### config.mk
export PLATFORM = ihp-sg13g2
export DESIGN_NAME = spi_sram_ctrl_flat
export DESIGN_NICKNAME = d
export VERILOG_FILES = /design/src/rtl/spi_sram_pkg.sv /design/src/rtl/spi_sram_ctrl_if.sv /design/src/rtl/spi_sram_sck_gen.sv /design/src/rtl/spi_sram_ctrl.sv /design/src/flat_wrapper.sv
export SDC_FILE = /design/constraint.sdc
export NUM_CORES = 1
export LEC_CHECK = 0
export BUFFER_PORTS_ARGS = -buffer_cell sg13g2_buf_4
export CORE_MARGIN = 25
export CORE_UTILIZATION = 40
export CTS_CLUSTER_DIAMETER = 50
export CTS_CLUSTER_SIZE = 5
export DETAILED_ROUTE_END_ITERATION = 12
export MAX_ROUTING_LAYER = Metal4
export PLACE_DENSITY = 0.68
export SLEW_MARGIN = 15
export SYNTH_ARGS = -nofsm -noshare
export SYNTH_HDL_FRONTEND = slang
export SYNTH_SLANG_ARGS = --single-unit
### constraint.sdc
create_clock -name clk -period 1.3 [get_ports clk]
set_input_delay 0.065 -clock clk [delete_from_list [all_inputs] [get_ports clk]]
set_output_delay 0.065 -clock clk [all_outputs]
set_load 0.02 [all_outputs]
### src/rtl/spi_sram_pkg.sv
// ============================================================================
//  Module   : spi_sram_pkg
//  Purpose  : Shared opcodes, widths, FSM encoding and frame builder for the
//             SPI SRAM byte controller.
//  Revision : 1.0 - initial release
// ============================================================================
`default_nettype none

package spi_sram_pkg;

  localparam logic [7:0] CMD_READ  = 8'h03;
  localparam logic [7:0] CMD_WRITE = 8'h02;
  localparam int         ADDR_W    = 24;
  localparam int         DATA_W    = 8;
  localparam int         FRAME_W   = 40;

  typedef enum logic [1:0] {
    ST_IDLE  = 2'd0,
    ST_SHIFT = 2'd1,
    ST_DONE  = 2'd2
  } state_t;

  // Read frames carry a zero data byte; the slave ignores it.
  function automatic logic [FRAME_W-1:0] build_frame(
    input logic              wr,
    input logic [ADDR_W-1:0] addr,
    input logic [DATA_W-1:0] wdata
  );
    return {(wr ? CMD_WRITE : CMD_READ), addr, (wr ? wdata : 8'h00)};
  endfunction

endpackage

`default_nettype wire

### src/rtl/spi_sram_ctrl_if.sv
// ============================================================================
//  Module   : spi_sram_ctrl_if
//  Purpose  : Request/response bus between a client and the SPI SRAM
//             controller.
//  Revision : 1.0 - initial release
// ============================================================================
`default_nettype none

interface spi_sram_ctrl_if;
  import spi_sram_pkg::*;

  logic              req_valid;
  logic              req_ready;
  logic              req_write;
  logic [ADDR_W-1:0] req_addr;
  logic [DATA_W-1:0] req_wdata;
  logic              rsp_valid;
  logic [DATA_W-1:0] rsp_rdata;

  modport master (
    output req_valid, req_write, req_addr, req_wdata,
    input  req_ready, rsp_valid, rsp_rdata
  );

  modport slave (
    input  req_valid, req_write, req_addr, req_wdata,
    output req_ready, rsp_valid, rsp_rdata
  );
endinterface

`default_nettype wire

### src/rtl/spi_sram_sck_gen.sv
// ============================================================================
//  Module   : spi_sram_sck_gen
//  Purpose  : Mode-0 SPI clock divider; flags the clk edges on which SCK
//             rises and falls so the shifter can act on them.
//  Revision : 1.0 - initial release
// ============================================================================
`default_nettype none

module spi_sram_sck_gen #(
  parameter int SCK_HALF = 1
) (
  input  logic clk,
  input  logic rst_n,
  input  logic ena,
  input  logic run,
  output logic sck,
  output logic rise,
  output logic fall
);

  localparam int               DIV_W      = $clog2(SCK_HALF) + 1;
  localparam logic [DIV_W-1:0] c_div_last = DIV_W'(SCK_HALF - 1);

  logic [DIV_W-1:0] r_div;
  logic             r_sck;
  logic             w_phase_end;

  assign w_phase_end = run && (r_div == c_div_last);
  assign rise        = w_phase_end && !r_sck;
  assign fall        = w_phase_end && r_sck;
  assign sck         = r_sck;

  // Outside a frame the divider is parked at zero so every frame starts
  // with a full low half-period.
  always_ff @(posedge clk) begin
    if (!rst_n) begin
      r_div <= '0;
      r_sck <= 1'b0;
    end else if (ena) begin
      if (!run) begin
        r_div <= '0;
        r_sck <= 1'b0;
      end else if (w_phase_end) begin
        r_div <= '0;
        r_sck <= ~r_sck;
      end else begin
        r_div <= r_div + 1'b1;
      end
    end
  end

endmodule

`default_nettype wire

### src/rtl/spi_sram_ctrl.sv
// ============================================================================
//  Module   : spi_sram_ctrl
//  Purpose  : Single-byte read/write controller for a 24-bit-address SPI
//             SRAM, issuing one 40-bit mode-0 frame per request.
//  Revision : 1.0 - initial release
// ============================================================================
`default_nettype none

module spi_sram_ctrl
  import spi_sram_pkg::*;
#(
  parameter int SCK_HALF = 1
) (
  input  logic            clk,
  input  logic            rst_n,
  input  logic            ena,
  spi_sram_ctrl_if.slave  bus,
  output logic            sram_cs_n,
  output logic            sram_sck,
  output logic            sram_si,
  input  logic            sram_so
);

  state_t              r_state;
  logic [FRAME_W-1:0]  r_frame;
  logic [5:0]          r_bit;
  logic                r_write;
  logic                r_cs_n;
  logic                r_si;
  logic                r_rsp_valid;
  logic [DATA_W-1:0]   r_rdata;

  logic                w_run;
  logic                w_rise;
  logic                w_fall;
  logic                w_accept;
  logic [FRAME_W-1:0]  w_frame;

  assign bus.req_ready = rst_n && ena && (r_state == ST_IDLE);
  assign w_accept      = bus.req_valid && bus.req_ready;
  assign w_run         = (r_state == ST_SHIFT);
  assign w_frame       = build_frame(bus.req_write, bus.req_addr, bus.req_wdata);

  assign bus.rsp_valid = r_rsp_valid;
  assign bus.rsp_rdata = r_rdata;
  assign sram_cs_n     = r_cs_n;
  assign sram_si       = r_si;

  spi_sram_sck_gen #(
    .SCK_HALF (SCK_HALF)
  ) u_sck_gen (
    .clk   (clk),
    .rst_n (rst_n),
    .ena   (ena),
    .run   (w_run),
    .sck   (sram_sck),
    .rise  (w_rise),
    .fall  (w_fall)
  );

  always_ff @(posedge clk) begin
    if (!rst_n) begin
      r_state     <= ST_IDLE;
      r_frame     <= '0;
      r_bit       <= '0;
      r_write     <= 1'b0;
      r_cs_n      <= 1'b1;
      r_si        <= 1'b0;
      r_rsp_valid <= 1'b0;
      r_rdata     <= '0;
    end else if (ena) begin
      case (r_state)
        ST_IDLE: begin
          if (w_accept) begin
            r_state <= ST_SHIFT;
            r_frame <= w_frame;
            r_si    <= w_frame[FRAME_W-1];
            r_bit   <= '0;
            r_write <= bus.req_write;
            r_cs_n  <= 1'b0;
            r_rdata <= '0;
          end
        end
        ST_SHIFT: begin
          // Only the trailing data byte of a read carries slave output.
          if (w_rise && !r_write && (r_bit >= 6'd32))
            r_rdata <= {r_rdata[DATA_W-2:0], sram_so};
          if (w_fall) begin
            if (r_bit == 6'd39) begin
              r_state     <= ST_DONE;
              r_cs_n      <= 1'b1;
              r_si        <= 1'b0;
              r_rsp_valid <= 1'b1;
            end else begin
              r_bit   <= r_bit + 6'd1;
              r_frame <= {r_frame[FRAME_W-2:0], 1'b0};
              r_si    <= r_frame[FRAME_W-2];
            end
          end
        end
        ST_DONE: begin
          r_state     <= ST_IDLE;
          r_rsp_valid <= 1'b0;
        end
        default: begin
          r_state <= ST_IDLE;
        end
      endcase
    end
  end

endmodule

`default_nettype wire
### src/flat_wrapper.sv
// flat-port wrapper written by rule: the top's interface ports become plain ports
module spi_sram_ctrl_flat import spi_sram_pkg::*;
#(
  parameter int SCK_HALF = 1
)
  (clk, rst_n, ena, sram_cs_n, sram_sck, sram_si, sram_so, bus_req_valid, bus_req_write, bus_req_addr, bus_req_wdata, bus_req_ready, bus_rsp_valid, bus_rsp_rdata);
  spi_sram_ctrl_if bus_i ();
  input  logic clk;
  input  logic rst_n;
  input  logic ena;
  output logic sram_cs_n;
  output logic sram_sck;
  output logic sram_si;
  input  logic sram_so;
  input wire logic [$bits(bus_i.req_valid)-1:0] bus_req_valid;
  input wire logic [$bits(bus_i.req_write)-1:0] bus_req_write;
  input wire logic [$bits(bus_i.req_addr)-1:0] bus_req_addr;
  input wire logic [$bits(bus_i.req_wdata)-1:0] bus_req_wdata;
  output wire logic [$bits(bus_i.req_ready)-1:0] bus_req_ready;
  output wire logic [$bits(bus_i.rsp_valid)-1:0] bus_rsp_valid;
  output wire logic [$bits(bus_i.rsp_rdata)-1:0] bus_rsp_rdata;
  assign bus_i.req_valid = bus_req_valid;
  assign bus_i.req_write = bus_req_write;
  assign bus_i.req_addr = bus_req_addr;
  assign bus_i.req_wdata = bus_req_wdata;
  assign bus_req_ready = bus_i.req_ready;
  assign bus_rsp_valid = bus_i.rsp_valid;
  assign bus_rsp_rdata = bus_i.rsp_rdata;
  spi_sram_ctrl #(.SCK_HALF(SCK_HALF)) u_core (.clk(clk), .rst_n(rst_n), .ena(ena), .bus(bus_i), .sram_cs_n(sram_cs_n), .sram_sck(sram_sck), .sram_si(sram_si), .sram_so(sram_so));
endmodule
### ihp-sg13g2_excerpts/config.mk
# Excerpt of ihp-sg13g2/config.mk
# A value set with ?= is a default, which the design's own settings replace.
export DONT_USE_CELLS += \
sg13g2_lgcp_1 \
sg13g2_sighold \
sg13g2_slgcp_1 \
sg13g2_dfrbp_2
export IO_PLACER_V ?= Metal2
export IO_PLACER_H ?= Metal3
export MIN_ROUTING_LAYER    ?= Metal2
export MAX_ROUTING_LAYER    ?= Metal5
### ihp-sg13g2_excerpts/tech.lef
# Excerpt of ihp-sg13g2/lef/sg13g2_tech.lef
LAYER Metal1
  TYPE ROUTING ;
  DIRECTION HORIZONTAL ;
  PITCH 0.42 ;
  WIDTH 0.16 ;
END Metal1
LAYER Metal2
  TYPE ROUTING ;
  DIRECTION VERTICAL ;
  PITCH 0.48 ;
  WIDTH 0.20 ;
END Metal2
LAYER Metal3
  TYPE ROUTING ;
  DIRECTION HORIZONTAL ;
  PITCH 0.42 ;
  WIDTH 0.20 ;
END Metal3
LAYER Metal4
  TYPE ROUTING ;
  DIRECTION VERTICAL ;
  PITCH 0.48 ;
  WIDTH 0.20 ;
END Metal4
LAYER Metal5
  TYPE ROUTING ;
  DIRECTION HORIZONTAL ;
  PITCH 0.42 ;
  WIDTH 0.20 ;
END Metal5
# Excerpt of ihp-sg13g2/lef/sg13g2_stdcell.lef
SITE CoreSite
  CLASS CORE ;
  SIZE 0.48 BY 3.78 ;
END CoreSite
### ihp-sg13g2_excerpts/setRC.tcl
# Excerpt of ihp-sg13g2/setRC.tcl
# kohm/um and pF/um, for estimates until the routed wires are extracted.
set_layer_rc -layer Metal2 -resistance 2.53519E-03 -capacitance 1.69121E-04
set_layer_rc -layer Metal3 -resistance 1.54329E-03 -capacitance 1.82832E-04
set_layer_rc -layer Metal4 -resistance 6.31424E-04 -capacitance 1.66454E-04
set_layer_rc -layer Metal5 -resistance 6.84051E-04 -capacitance 8.57431E-05
set_wire_rc -signal -resistance 2.07259E-03 -capacitance 1.73072E-04
set_wire_rc -clock -resistance 2.48603E-03 -capacitance 1.44812E-04
### ihp-sg13g2_excerpts/cells.lib
/* Parts of the Liberty data used for synthesis and timing (excerpt, values as in the source).
   Cells: for some kinds of gate, the type with the most total area after synthesis of the first
   run. It also covers part of the worst setup path after layout of the first run. Delay tables are
   given for some arcs of that path. Everything else is left out. */
/* ihp-sg13g2/lib/sg13g2_stdcell_typ_1p20V_25C.lib */
library (sg13g2_stdcell_typ_1p20V_25C) {
  delay_model : table_lookup;
  capacitive_load_unit (1,pf);
  leakage_power_unit : "1pW";
  time_unit : "1ns";
  voltage_unit : "1V";
  nom_temperature : 25;
  nom_voltage : 1.2;
  operating_conditions (sg13g2_stdcell_typ_1p20V_25C) {
    process : 1;
    temperature : 25;
    voltage : 1.2;
  }
  lu_table_template (TIMING_DELAY_7x7ds1) {
    variable_1 : input_net_transition;
    variable_2 : total_output_net_capacitance;
  }
  cell (sg13g2_a21oi_1) {
    area : 9.072;
    cell_leakage_power : 114.477;
    pin (Y) {
      direction : "output";
      function : "!((A1*A2)+B1)";
    }
    pin (A1) {
      direction : "input";
      capacitance : 0.00301392;
    }
    pin (A2) {
      direction : "input";
      capacitance : 0.00304949;
    }
    pin (B1) {
      direction : "input";
      capacitance : 0.00287829;
    }
  }
  cell (sg13g2_buf_2) {
    area : 9.072;
    pin (X) {
      direction : "output";
      function : "A";
      timing () {
        related_pin : "A";
        timing_sense : positive_unate;
        timing_type : combinational;
        cell_rise (TIMING_DELAY_7x7ds1) {
          index_1 ("0.0186, 0.0966, 0.174, 0.3294, 0.6408, 1.263, 2.5074");
          index_2 ("0.001, 0.0468, 0.078, 0.1296, 0.216, 0.36, 0.6");
          values ( \
            "0.0560683, 0.126202, 0.169967, 0.241918, 0.362315, 0.562233, 0.895548", \
            "0.0935084, 0.164723, 0.20844, 0.280341, 0.400506, 0.601202, 0.934418", \
            "0.117733, 0.190429, 0.234213, 0.306203, 0.42641, 0.626761, 0.960431", \
            "0.152792, 0.229717, 0.272788, 0.344359, 0.46425, 0.664215, 0.997503", \
            "0.200937, 0.287749, 0.330368, 0.401223, 0.520785, 0.719891, 1.05289", \
            "0.26609, 0.368462, 0.411913, 0.48229, 0.601108, 0.800279, 1.13212", \
            "0.354724, 0.48041, 0.528316, 0.600564, 0.719995, 0.917843, 1.24889" \
          );
        }
      }
    }
    pin (A) {
      direction : "input";
      capacitance : 0.00261926;
    }
  }
  cell (sg13g2_dfrbpq_1) {
    area : 48.9888;
    cell_leakage_power : 510.516;
    pin (Q) {
      direction : "output";
      function : "IQ";
    }
    pin (CLK) {
      direction : "input";
      capacitance : 0.00276968;
    }
    pin (D) {
      direction : "input";
      capacitance : 0.00141962;
    }
    pin (RESET_B) {
      direction : "input";
      capacitance : 0.00508666;
    }
    ff (IQ,IQN) {
      clear : "RESET_B'";
      clocked_on : "CLK";
      next_state : "D";
    }
  }
  cell (sg13g2_mux2_1) {
    area : 18.144;
    cell_leakage_power : 246.339;
    pin (X) {
      direction : "output";
      function : "(!S*A0)+(S*A1)";
    }
    pin (A0) {
      direction : "input";
      capacitance : 0.00278055;
    }
    pin (A1) {
      direction : "input";
      capacitance : 0.00288461;
    }
    pin (S) {
      direction : "input";
      capacitance : 0.00505031;
    }
  }
  cell (sg13g2_nand2_1) {
    area : 7.2576;
    pin (Y) {
      direction : "output";
      function : "!(A*B)";
      timing () {
        related_pin : "B";
        timing_sense : negative_unate;
        timing_type : combinational;
        cell_fall (TIMING_DELAY_7x7ds1) {
          index_1 ("0.0186, 0.0966, 0.174, 0.3294, 0.6408, 1.263, 2.5074");
          index_2 ("0.001, 0.0234, 0.039, 0.0648, 0.108, 0.18, 0.3");
          values ( \
            "0.0350609, 0.128175, 0.191859, 0.297118, 0.473446, 0.766725, 1.25585", \
            "0.0596944, 0.16506, 0.229528, 0.335047, 0.5114, 0.805367, 1.2942", \
            "0.0739712, 0.196359, 0.264002, 0.370969, 0.547623, 0.84148, 1.33094", \
            "0.0923331, 0.247586, 0.323694, 0.43819, 0.618674, 0.913244, 1.40263", \
            "0.116725, 0.327295, 0.421046, 0.55329, 0.750662, 1.05624, 1.54838", \
            "0.151386, 0.445147, 0.56843, 0.735453, 0.970356, 1.31214, 1.83084", \
            "0.202186, 0.606791, 0.781096, 1.00635, 1.30755, 1.72415, 2.31785" \
          );
        }
      }
    }
    pin (A) {
      direction : "input";
      capacitance : 0.00288593;
    }
    pin (B) {
      direction : "input";
      capacitance : 0.00297812;
    }
  }
  cell (sg13g2_nor3_1) {
    area : 9.072;
    cell_leakage_power : 95.0841;
    pin (Y) {
      direction : "output";
      function : "!(A+B+C)";
    }
    pin (A) {
      direction : "input";
      capacitance : 0.00301098;
    }
    pin (B) {
      direction : "input";
      capacitance : 0.00302226;
    }
    pin (C) {
      direction : "input";
      capacitance : 0.00289876;
    }
  }
}
# --- Cells and area after synthesis of the first run, for the excerpt's cell types ---
synth_cells_by_type:
  columns: ["lib_cell", "count", "area_um2"]
  rows:
  - ["dfrbpq_1", 60, 2939.3]
  - ["mux2_1", 33, 598.8]
  - ["a21oi_1", 59, 535.2]
  - ["nor3_1", 55, 499.0]
  - ["nand2_1", 14, 101.6]
  - ["buf_2", 5, 45.4]
  - ["other types (20)", 131, 1193.8]
  - ["all cells", 357, 5913.1]

# --- Slew, load and delay along the final worst setup path of the first run ---
# Extracted parasitics: loads include the wires, and delays are computed at the effective capacitance, not at the whole load.
layout_launch:
  path_type: "register to register"
  launch_clock_arrival_ns: 0.3245
layout_arcs:
  columns: ["lib_cell", "arc", "edges", "input_wire_delay_ns", "in_slew_ns", "load_cap_pF", "cell_delay_ns", "out_arrival_ns"]
  rows:
  - ["dfrbpq_1", "CLK->Q", "rise->rise", 0.0000, 0.0319, 0.0254, 0.2334, 0.5579]
  - ["nand2_1", "B->Y", "rise->fall", 0.0001, 0.1087, 0.0248, 0.1755, 0.7335]
  - ["a21oi_1", "A1->Y", "fall->rise", 0.0003, 0.1513, 0.0079, 0.1282, 0.8620]
  - ["buf_2", "A->X", "rise->rise", 0.0001, 0.1084, 0.0418, 0.1605, 1.0225]
  - ["buf_2", "A->X", "rise->rise", 0.0005, 0.0948, 0.0418, 0.1558, 1.1788]
  - ["a21oi_1", "A1->Y", "rise->fall", 0.0003, 0.0946, 0.0036, 0.0806, 1.2597]
  - ["nor3_1", "B->Y", "fall->rise", 0.0000, 0.0538, 0.0058, 0.1260, 1.3857]
layout_path_end:
  arrival_ns: 1.3858
  t_required_ns: 1.4844
  slack_ns: 0.0986

==> results.md, run 1 <==
- Outcome: complete, but fails checks
- Failing checks: fanout limit
- Least-Margin Pin Slew: 0.376 ns
- Yosys cell types: 26
- DP HPWL: 9410 um
- Hold Fails Final Rpt: 0
- Peak VDD IR: 10,300 uV
- Layout Skew: 0.00638 ns
- Minimum clock period: 1.20 ns
- Pre-CTS setup slack: 0.0563 ns
- H-Tree Depth: 4
- I/O Pins: 51
- N_diodes: 0
- Fin. max-slew vios: 0
- Wire per inst: 23.9 um
- Setup ws final: 0.0986 ns
- Tap cell count: 0
- Initial DRT Pass Iterations: 4
- Synthesis warning total: 1
- Synth Register Bits: 60
- Endpoint type of the worst setup path: flip-flop
- Kind of critical path: flip-flop to flip-flop
- Routed length on Metal4: 350 um
- Longest Clk Path Bufs: 2
- GRT Overall Usage: 8.21%
- Max-fanout violation count: 1
- Max frequency: 832 MHz
- Global-route wire length before repair: 19,900 um
- Final nets: 548
- Clk root buf: buf_4
- Avg Cell Area, Syn: 16.6 um2
- WP data arrival: 1.39 ns
- Via-per-instance ratio: 5.79
- CTS tree: done
- Core Box Area: 14,200 um2
- Routed length on Metal2: 6680 um
- Num rows: 31
- Worst EP required: 1.48 ns
- Slew Limit Headroom: 85.0%
- Starting DRC count in detailed routing: 172
- Worst Hold Depth: 3
- Initial Util: 41.7%
- Post-route ant nets: 0
- Area growth syn-to-layout: 30.5%
- Unrepaired setup endpoints after global routing: true
- GRT Residual Overflow: 0
- DRC violations left: 0
- Total power: 4.41 mW
- Register area share after synthesis: 49.7%
- Syn Inst Count: 357
- Ratio of cells with drive above 1 in the final layout: 17.0%
- Hold WC Path Type: input pin to flip-flop
- Die width: 172 um
- Pin count of the biggest net entering global routing: 17
- Worst hold margin: 0.0221 ns
- Critical path launch point type: flip-flop
- Max-cap violation count: 0
- Clock slew seen by the registers of the worst setup and hold paths: 0.03 ns
- Final period util: 92.4%
- Ys flop type: dfrbpq_1
- Routability cong.: 0.596
- Final setup TNS: 0 ns
- Leak Pwr: 441 nW
- Metal3 WL: 5190 um
- Worst Reg2Reg Path Length in Cells: 6
- Die H: 172 um
- # setup viols final: 0
- Skew-Pair Late Insertion Delay: 0.33 ns
- Initial antenna violation count: 0
- Vias in the first global route: 3,068
- Port buffer count: 50
- Final wirelength: 12,200 um
- Cell Area, Synth: 5910 um2
- Clk sinks: 60
- Most frequent cells in the layout: 60 x dfrbpq_1, 60 x tiehi, 59 x a21oi_1
- Routed via count: 2,963
- CTS Buf Count: 17
- Pwr/cell area: 571 nW/um2
- Area of the die: 29,400 um2
- Max FO, Critical Path: 8
-- final timing paths --
path,slack (ns),from,endpoint
max,0.1,u_core.r_state[0]$_SDFFE_PN0P_,u_core.r_frame[10]$_SDFFE_PN0P_
max reg2reg,0.1,u_core.r_state[0]$_SDFFE_PN0P_,u_core.r_frame[10]$_SDFFE_PN0P_
min reg2reg,0.29,u_core.r_frame[21]$_SDFFE_PN0P_,u_core.r_frame[21]$_SDFFE_PN0P_
min,0.02,bus_req_valid,u_core.r_state[0]$_SDFFE_PN0P_
-- per-layer routing --
metal   track usage [%]  share of wire [%]
Metal2             15.4                 55
Metal5                -                  0
Metal3             9.05                 42
Metal4                0                2.9
-- report_power, final --
| part | internal [mW] | total, mW | switching [mW] |
|---|---|---|---|
| sequential | 2.56 | 2.59 | 0.0210 |
| combinational | 0.184 | 0.360 | 0.176 |
| clock | 0.934 | 1.46 | 0.526 |
| total | 3.68 | 4.41 | 0.723 |
-- repair_timing --
item	in CTS	in global routing
endpoints found under the setup margin	0	23
setup buffers	0	1
hold buffers	3	0
resized for setup	0	7
hold endpoints to repair	5	0
-- final cells by class --
type / count / area (um2)
Clock buffer: 17 / 392
Clock inverter: 4 / 21.8
Fill cell: 829 / 6460
Inverter: 6 / 32.7
Multi-Input combinational cell: 256 / 2680
Sequential cell: 60 / 2940
Tie cell: 60 / 435
Timing Repair Buffer: 109 / 1210
-- kinds of logic (layout without fill, tap and decap cells) --
family / after synthesis / in the layout / share of synthesized area [%]
AOI/OAI and AO/OA: 85 / 85 / 13.2
DFF: 60 / 60 / 49.7
other: 1 / 60 / 0.123
buffers and inverters: 40 / 136 / 4.88
muxes: 33 / 33 / 10.1
and+or+nand+nor: 138 / 138 / 21.9
-- registers in the layout, indices dropped and copies added, names as in the netlist --
register              count
u_core.sram_cs_n          1
u_core.u_sck_gen.sck      1
u_core.r_frame           39
u_core.r_state            2
u_core.bus.rsp_valid      1
u_core.r_write            1
u_core.r_bit              6
u_core.bus.rsp_rdata      8
u_core.sram_si            1
-- metrics by stage --
step	util, %	area (um2)	cells
2_1_floorplan	-	6340	416
3_3_place_gp	51.0	7230	487
3_5_place_dp	51.0	7230	487
4_1_cts	54.3	7690	511
5_1_grt	54.4	7710	512
6_report	54.4	7710	512
-- cell usage after synthesis (all sizes together) (3+ instances only) --
master  instances  area share, %
a21oi          59            9.1
and2           12            1.8
and3            3           0.64
buf            34            4.3
dfrbpq         60             50
inv             6           0.55
mux2           33             10
nand2          14            1.7
nand2b          6           0.92
nand3          15            2.3
nand3b          4           0.86
nand4          12            2.2
nor2            5           0.68
nor2b           5           0.77
nor3           55            8.4
nor4            3           0.74
o21ai          22            3.4
-- critical path: stages, from the launching register on --
cell and delay [ns]:
dfrbpq_1 0.23, nand2_1 0.18, a21oi_1 0.13, buf_2 0.16, buf_2 0.16, a21oi_1 0.08, nor3_1 0.13
No activity file was read; power rests on OpenSTA's default activity.
==> run 2: changes to the inputs <==
--- a/config.mk
+++ b/config.mk
@@ -5,7 +5,7 @@
 export SDC_FILE = /design/constraint.sdc
 export NUM_CORES = 1
 export LEC_CHECK = 0
-export BUFFER_PORTS_ARGS = -buffer_cell sg13g2_buf_4
+export BUFFER_PORTS_ARGS = -buffer_cell sg13g2_buf_2
 export CORE_MARGIN = 25
 export CORE_UTILIZATION = 40
 export CTS_CLUSTER_DIAMETER = 50
==> results.md, run 2 (synthesized netlist as in run 1, its figures left out) <==
- Longest Clk Path Bufs: 2
- Peak VDD IR: 6540 uV
- Most common cell after layout, fill and taps aside: tiehi
- Hold Fails Final Rpt: 0
- Fin. max-slew vios: 0
- Hold WC Path Type: input pin to flip-flop
- Fin cells: 519
- Failing checks: fanout limit
- Wire per inst: 22.9 um
- Max-fanout violation count: 1
- R2R setup slack: 0.09 ns
- Max FO, Critical Path: 8
- Routed via count: 2,973
- Kind of critical path: flip-flop to flip-flop
- Leak Pwr: 450 nW
- WP data arrival: 1.42 ns
- DP HPWL: 9110 um
- CTS Buf Count: 17
- Core Box Area: 14,200 um2
- Endpoint type of the worst setup path: flip-flop
- Worst Hold Depth: 4
- I/O Pins: 51
- Port buffer count: 50
- Area growth syn-to-layout: 27.9%
- Initial antenna violation count: 0
- Area of the die: 29,400 um2
- DRC violations left: 0
- Layout Skew: 0.00359 ns
- # setup viols final: 0
- Placed Cells: 489
- Minimum clock period: 1.21 ns
- Most frequent cells in the layout: 60 x tiehi, 59 x buf_2, 59 x dfrbpq_1
- Num rows: 31
- Max frequency: 827 MHz
- Crit path cell chain: nand3b_1, buf_1, a21o_1, buf_2, buf_1, nor3_1, nor3_1
- CP Launch Point: u_core.r_state[0]$_SDFFE_PN0P_
- Skew-Pair Late Insertion Delay: 0.33 ns
- Pin count of the biggest net entering global routing: 17
- Post-route ant nets: 0
- H-Tree Depth: 4
- CP max stage delay: 0.21 ns
- Least-Margin Pin Slew: 0.384 ns
- Routability cong.: 0.599
- GRT Residual Overflow: 0
- Ratio of cells with drive above 1 in the final layout: 16.4%
- Final period util: 93.0%
- Starting DRC count in detailed routing: 184
- Clock slew seen by the registers of the worst setup and hold paths: 0.03 ns
- Clk root buf: buf_4
- Tap cell count: 0
- Initial DRT Pass Iterations: 4
- CP Depth: 7
- Final wirelength: 11,900 um
- Max reg flops: 39
- Capture point of the worst path: u_core.r_frame[14]$_SDFFE_PN0P_
- Critical path launch point type: flip-flop
- Initial Util: 41.7%
- Pwr/cell area: 582 nW/um2
- Crit-path slowest cell: dfrbpq_2
- Family with the most delay on the worst path: buffers and inverters
- Unrepaired setup endpoints after global routing: false
- GRT Overall Usage: 7.94%
- CTS tree: done
- N_diodes: 0
- Worst EP required: 1.51 ns
- Die H: 172 um
- Reg2reg start: u_core.r_state[0]$_SDFFE_PN0P_
- Via-per-instance ratio: 5.73
- Buf/Inv on CP: 3
- Vias in the first global route: 3,066
- Filler instances: 810
- Clk sinks: 60
- Total power: 4.40 mW
- Outcome: complete, but fails checks
- Worst Reg2Reg Path Length in Cells: 7
- Final nets: 555
- Largest Register: u_core.r_frame
- Global-route wire length before repair: 19,000 um
- RR Endpoint: u_core.r_frame[14]$_SDFFE_PN0P_
- Max-cap violation count: 0
- Final setup TNS: 0 ns
- Slew Limit Headroom: 84.7%
- Die width: 172 um
## run 2: changes by cell type in the layout (fill, tap and decap cells not counted), sizes merged
| cell | change |
|---|---|
| dlygate4sd3 | +2 |
| buf | +5 |
## run 2: worst min path at each step
stage | startpoint | endpoint | slack [ns]
after floorplan | bus_req_wdata[0] | u_core.r_frame[0]$_SDFFE_PN0P_ | 0.17
after global placement | bus_req_wdata[0] | u_core.r_frame[0]$_SDFFE_PN0P_ | 0.25
after detailed placement | bus_req_wdata[0] | u_core.r_frame[0]$_SDFFE_PN0P_ | 0.25
after CTS | bus_req_addr[1] | u_core.r_frame[9]$_SDFFE_PN0P_ | 0.03
after global routing | bus_req_wdata[1] | u_core.r_frame[1]$_SDFFE_PN0P_ | 0.02
final | bus_req_wdata[4] | u_core.r_frame[4]$_SDFFE_PN0P_ | 0.04
## run 2: routing by layer
metal   up-vias  routed length, um  GRT usage (%)
Metal1     1595                  -              -
Metal2     1324               6630           14.8
Metal3       54               5020           8.77
Metal4        0                246              0
Metal5        -                  0              -
## run 2: area by class of cell
cell class	count	area, um2	area share (%)
flip-flops and latches	60	2940	38.9
multi-input cells	256	2680	35.5
repair buffers	116	1060	14.0
tie cells	60	435	5.76
clock buffers	17	392	5.18
inverters	6	32.7	0.432
clock inverters	4	21.8	0.288
## run 2: power by group
group / switching, mW / internal, mW
combinational: 0.177 / 0.171
sequential: 0.0208 / 2.57
clock: 0.535 / 0.934
## run 2: worst register-to-register path: stages (launching register included)
cell      delay, ns
dfrbpq_2       0.21
nand3b_1       0.13
buf_1          0.12
a21o_1         0.15
buf_2          0.13
buf_1          0.15
nor3_1         0.15
nor3_1         0.06
## run 2: stage by stage
stage / worst slack [ns] / hold WS (ns) / utilization (%) / instance area, um2
2_1_floorplan: 0.154 / 0.170 / - / 6340
3_3_place_gp: 0.0965 / 0.245 / 49.6 / 7030
3_5_place_dp: 0.0772 / 0.248 / 49.6 / 7030
4_1_cts: 0.0624 / 0.0269 / 53.1 / 7520
5_1_grt: 0.00567 / 0.0156 / 53.4 / 7560
6_report: 0.0914 / 0.0368 / 53.4 / 7560
## run 2: what timing repair did
| item | CTS | global route |
|---|---|---|
| resized for setup | 0 | 5 |
| setup buffers | 0 | 4 |
| hold buffers | 5 | 0 |
| endpoints found under the setup margin | 0 | 19 |
| endpoints found under the hold margin | 5 | 0 |
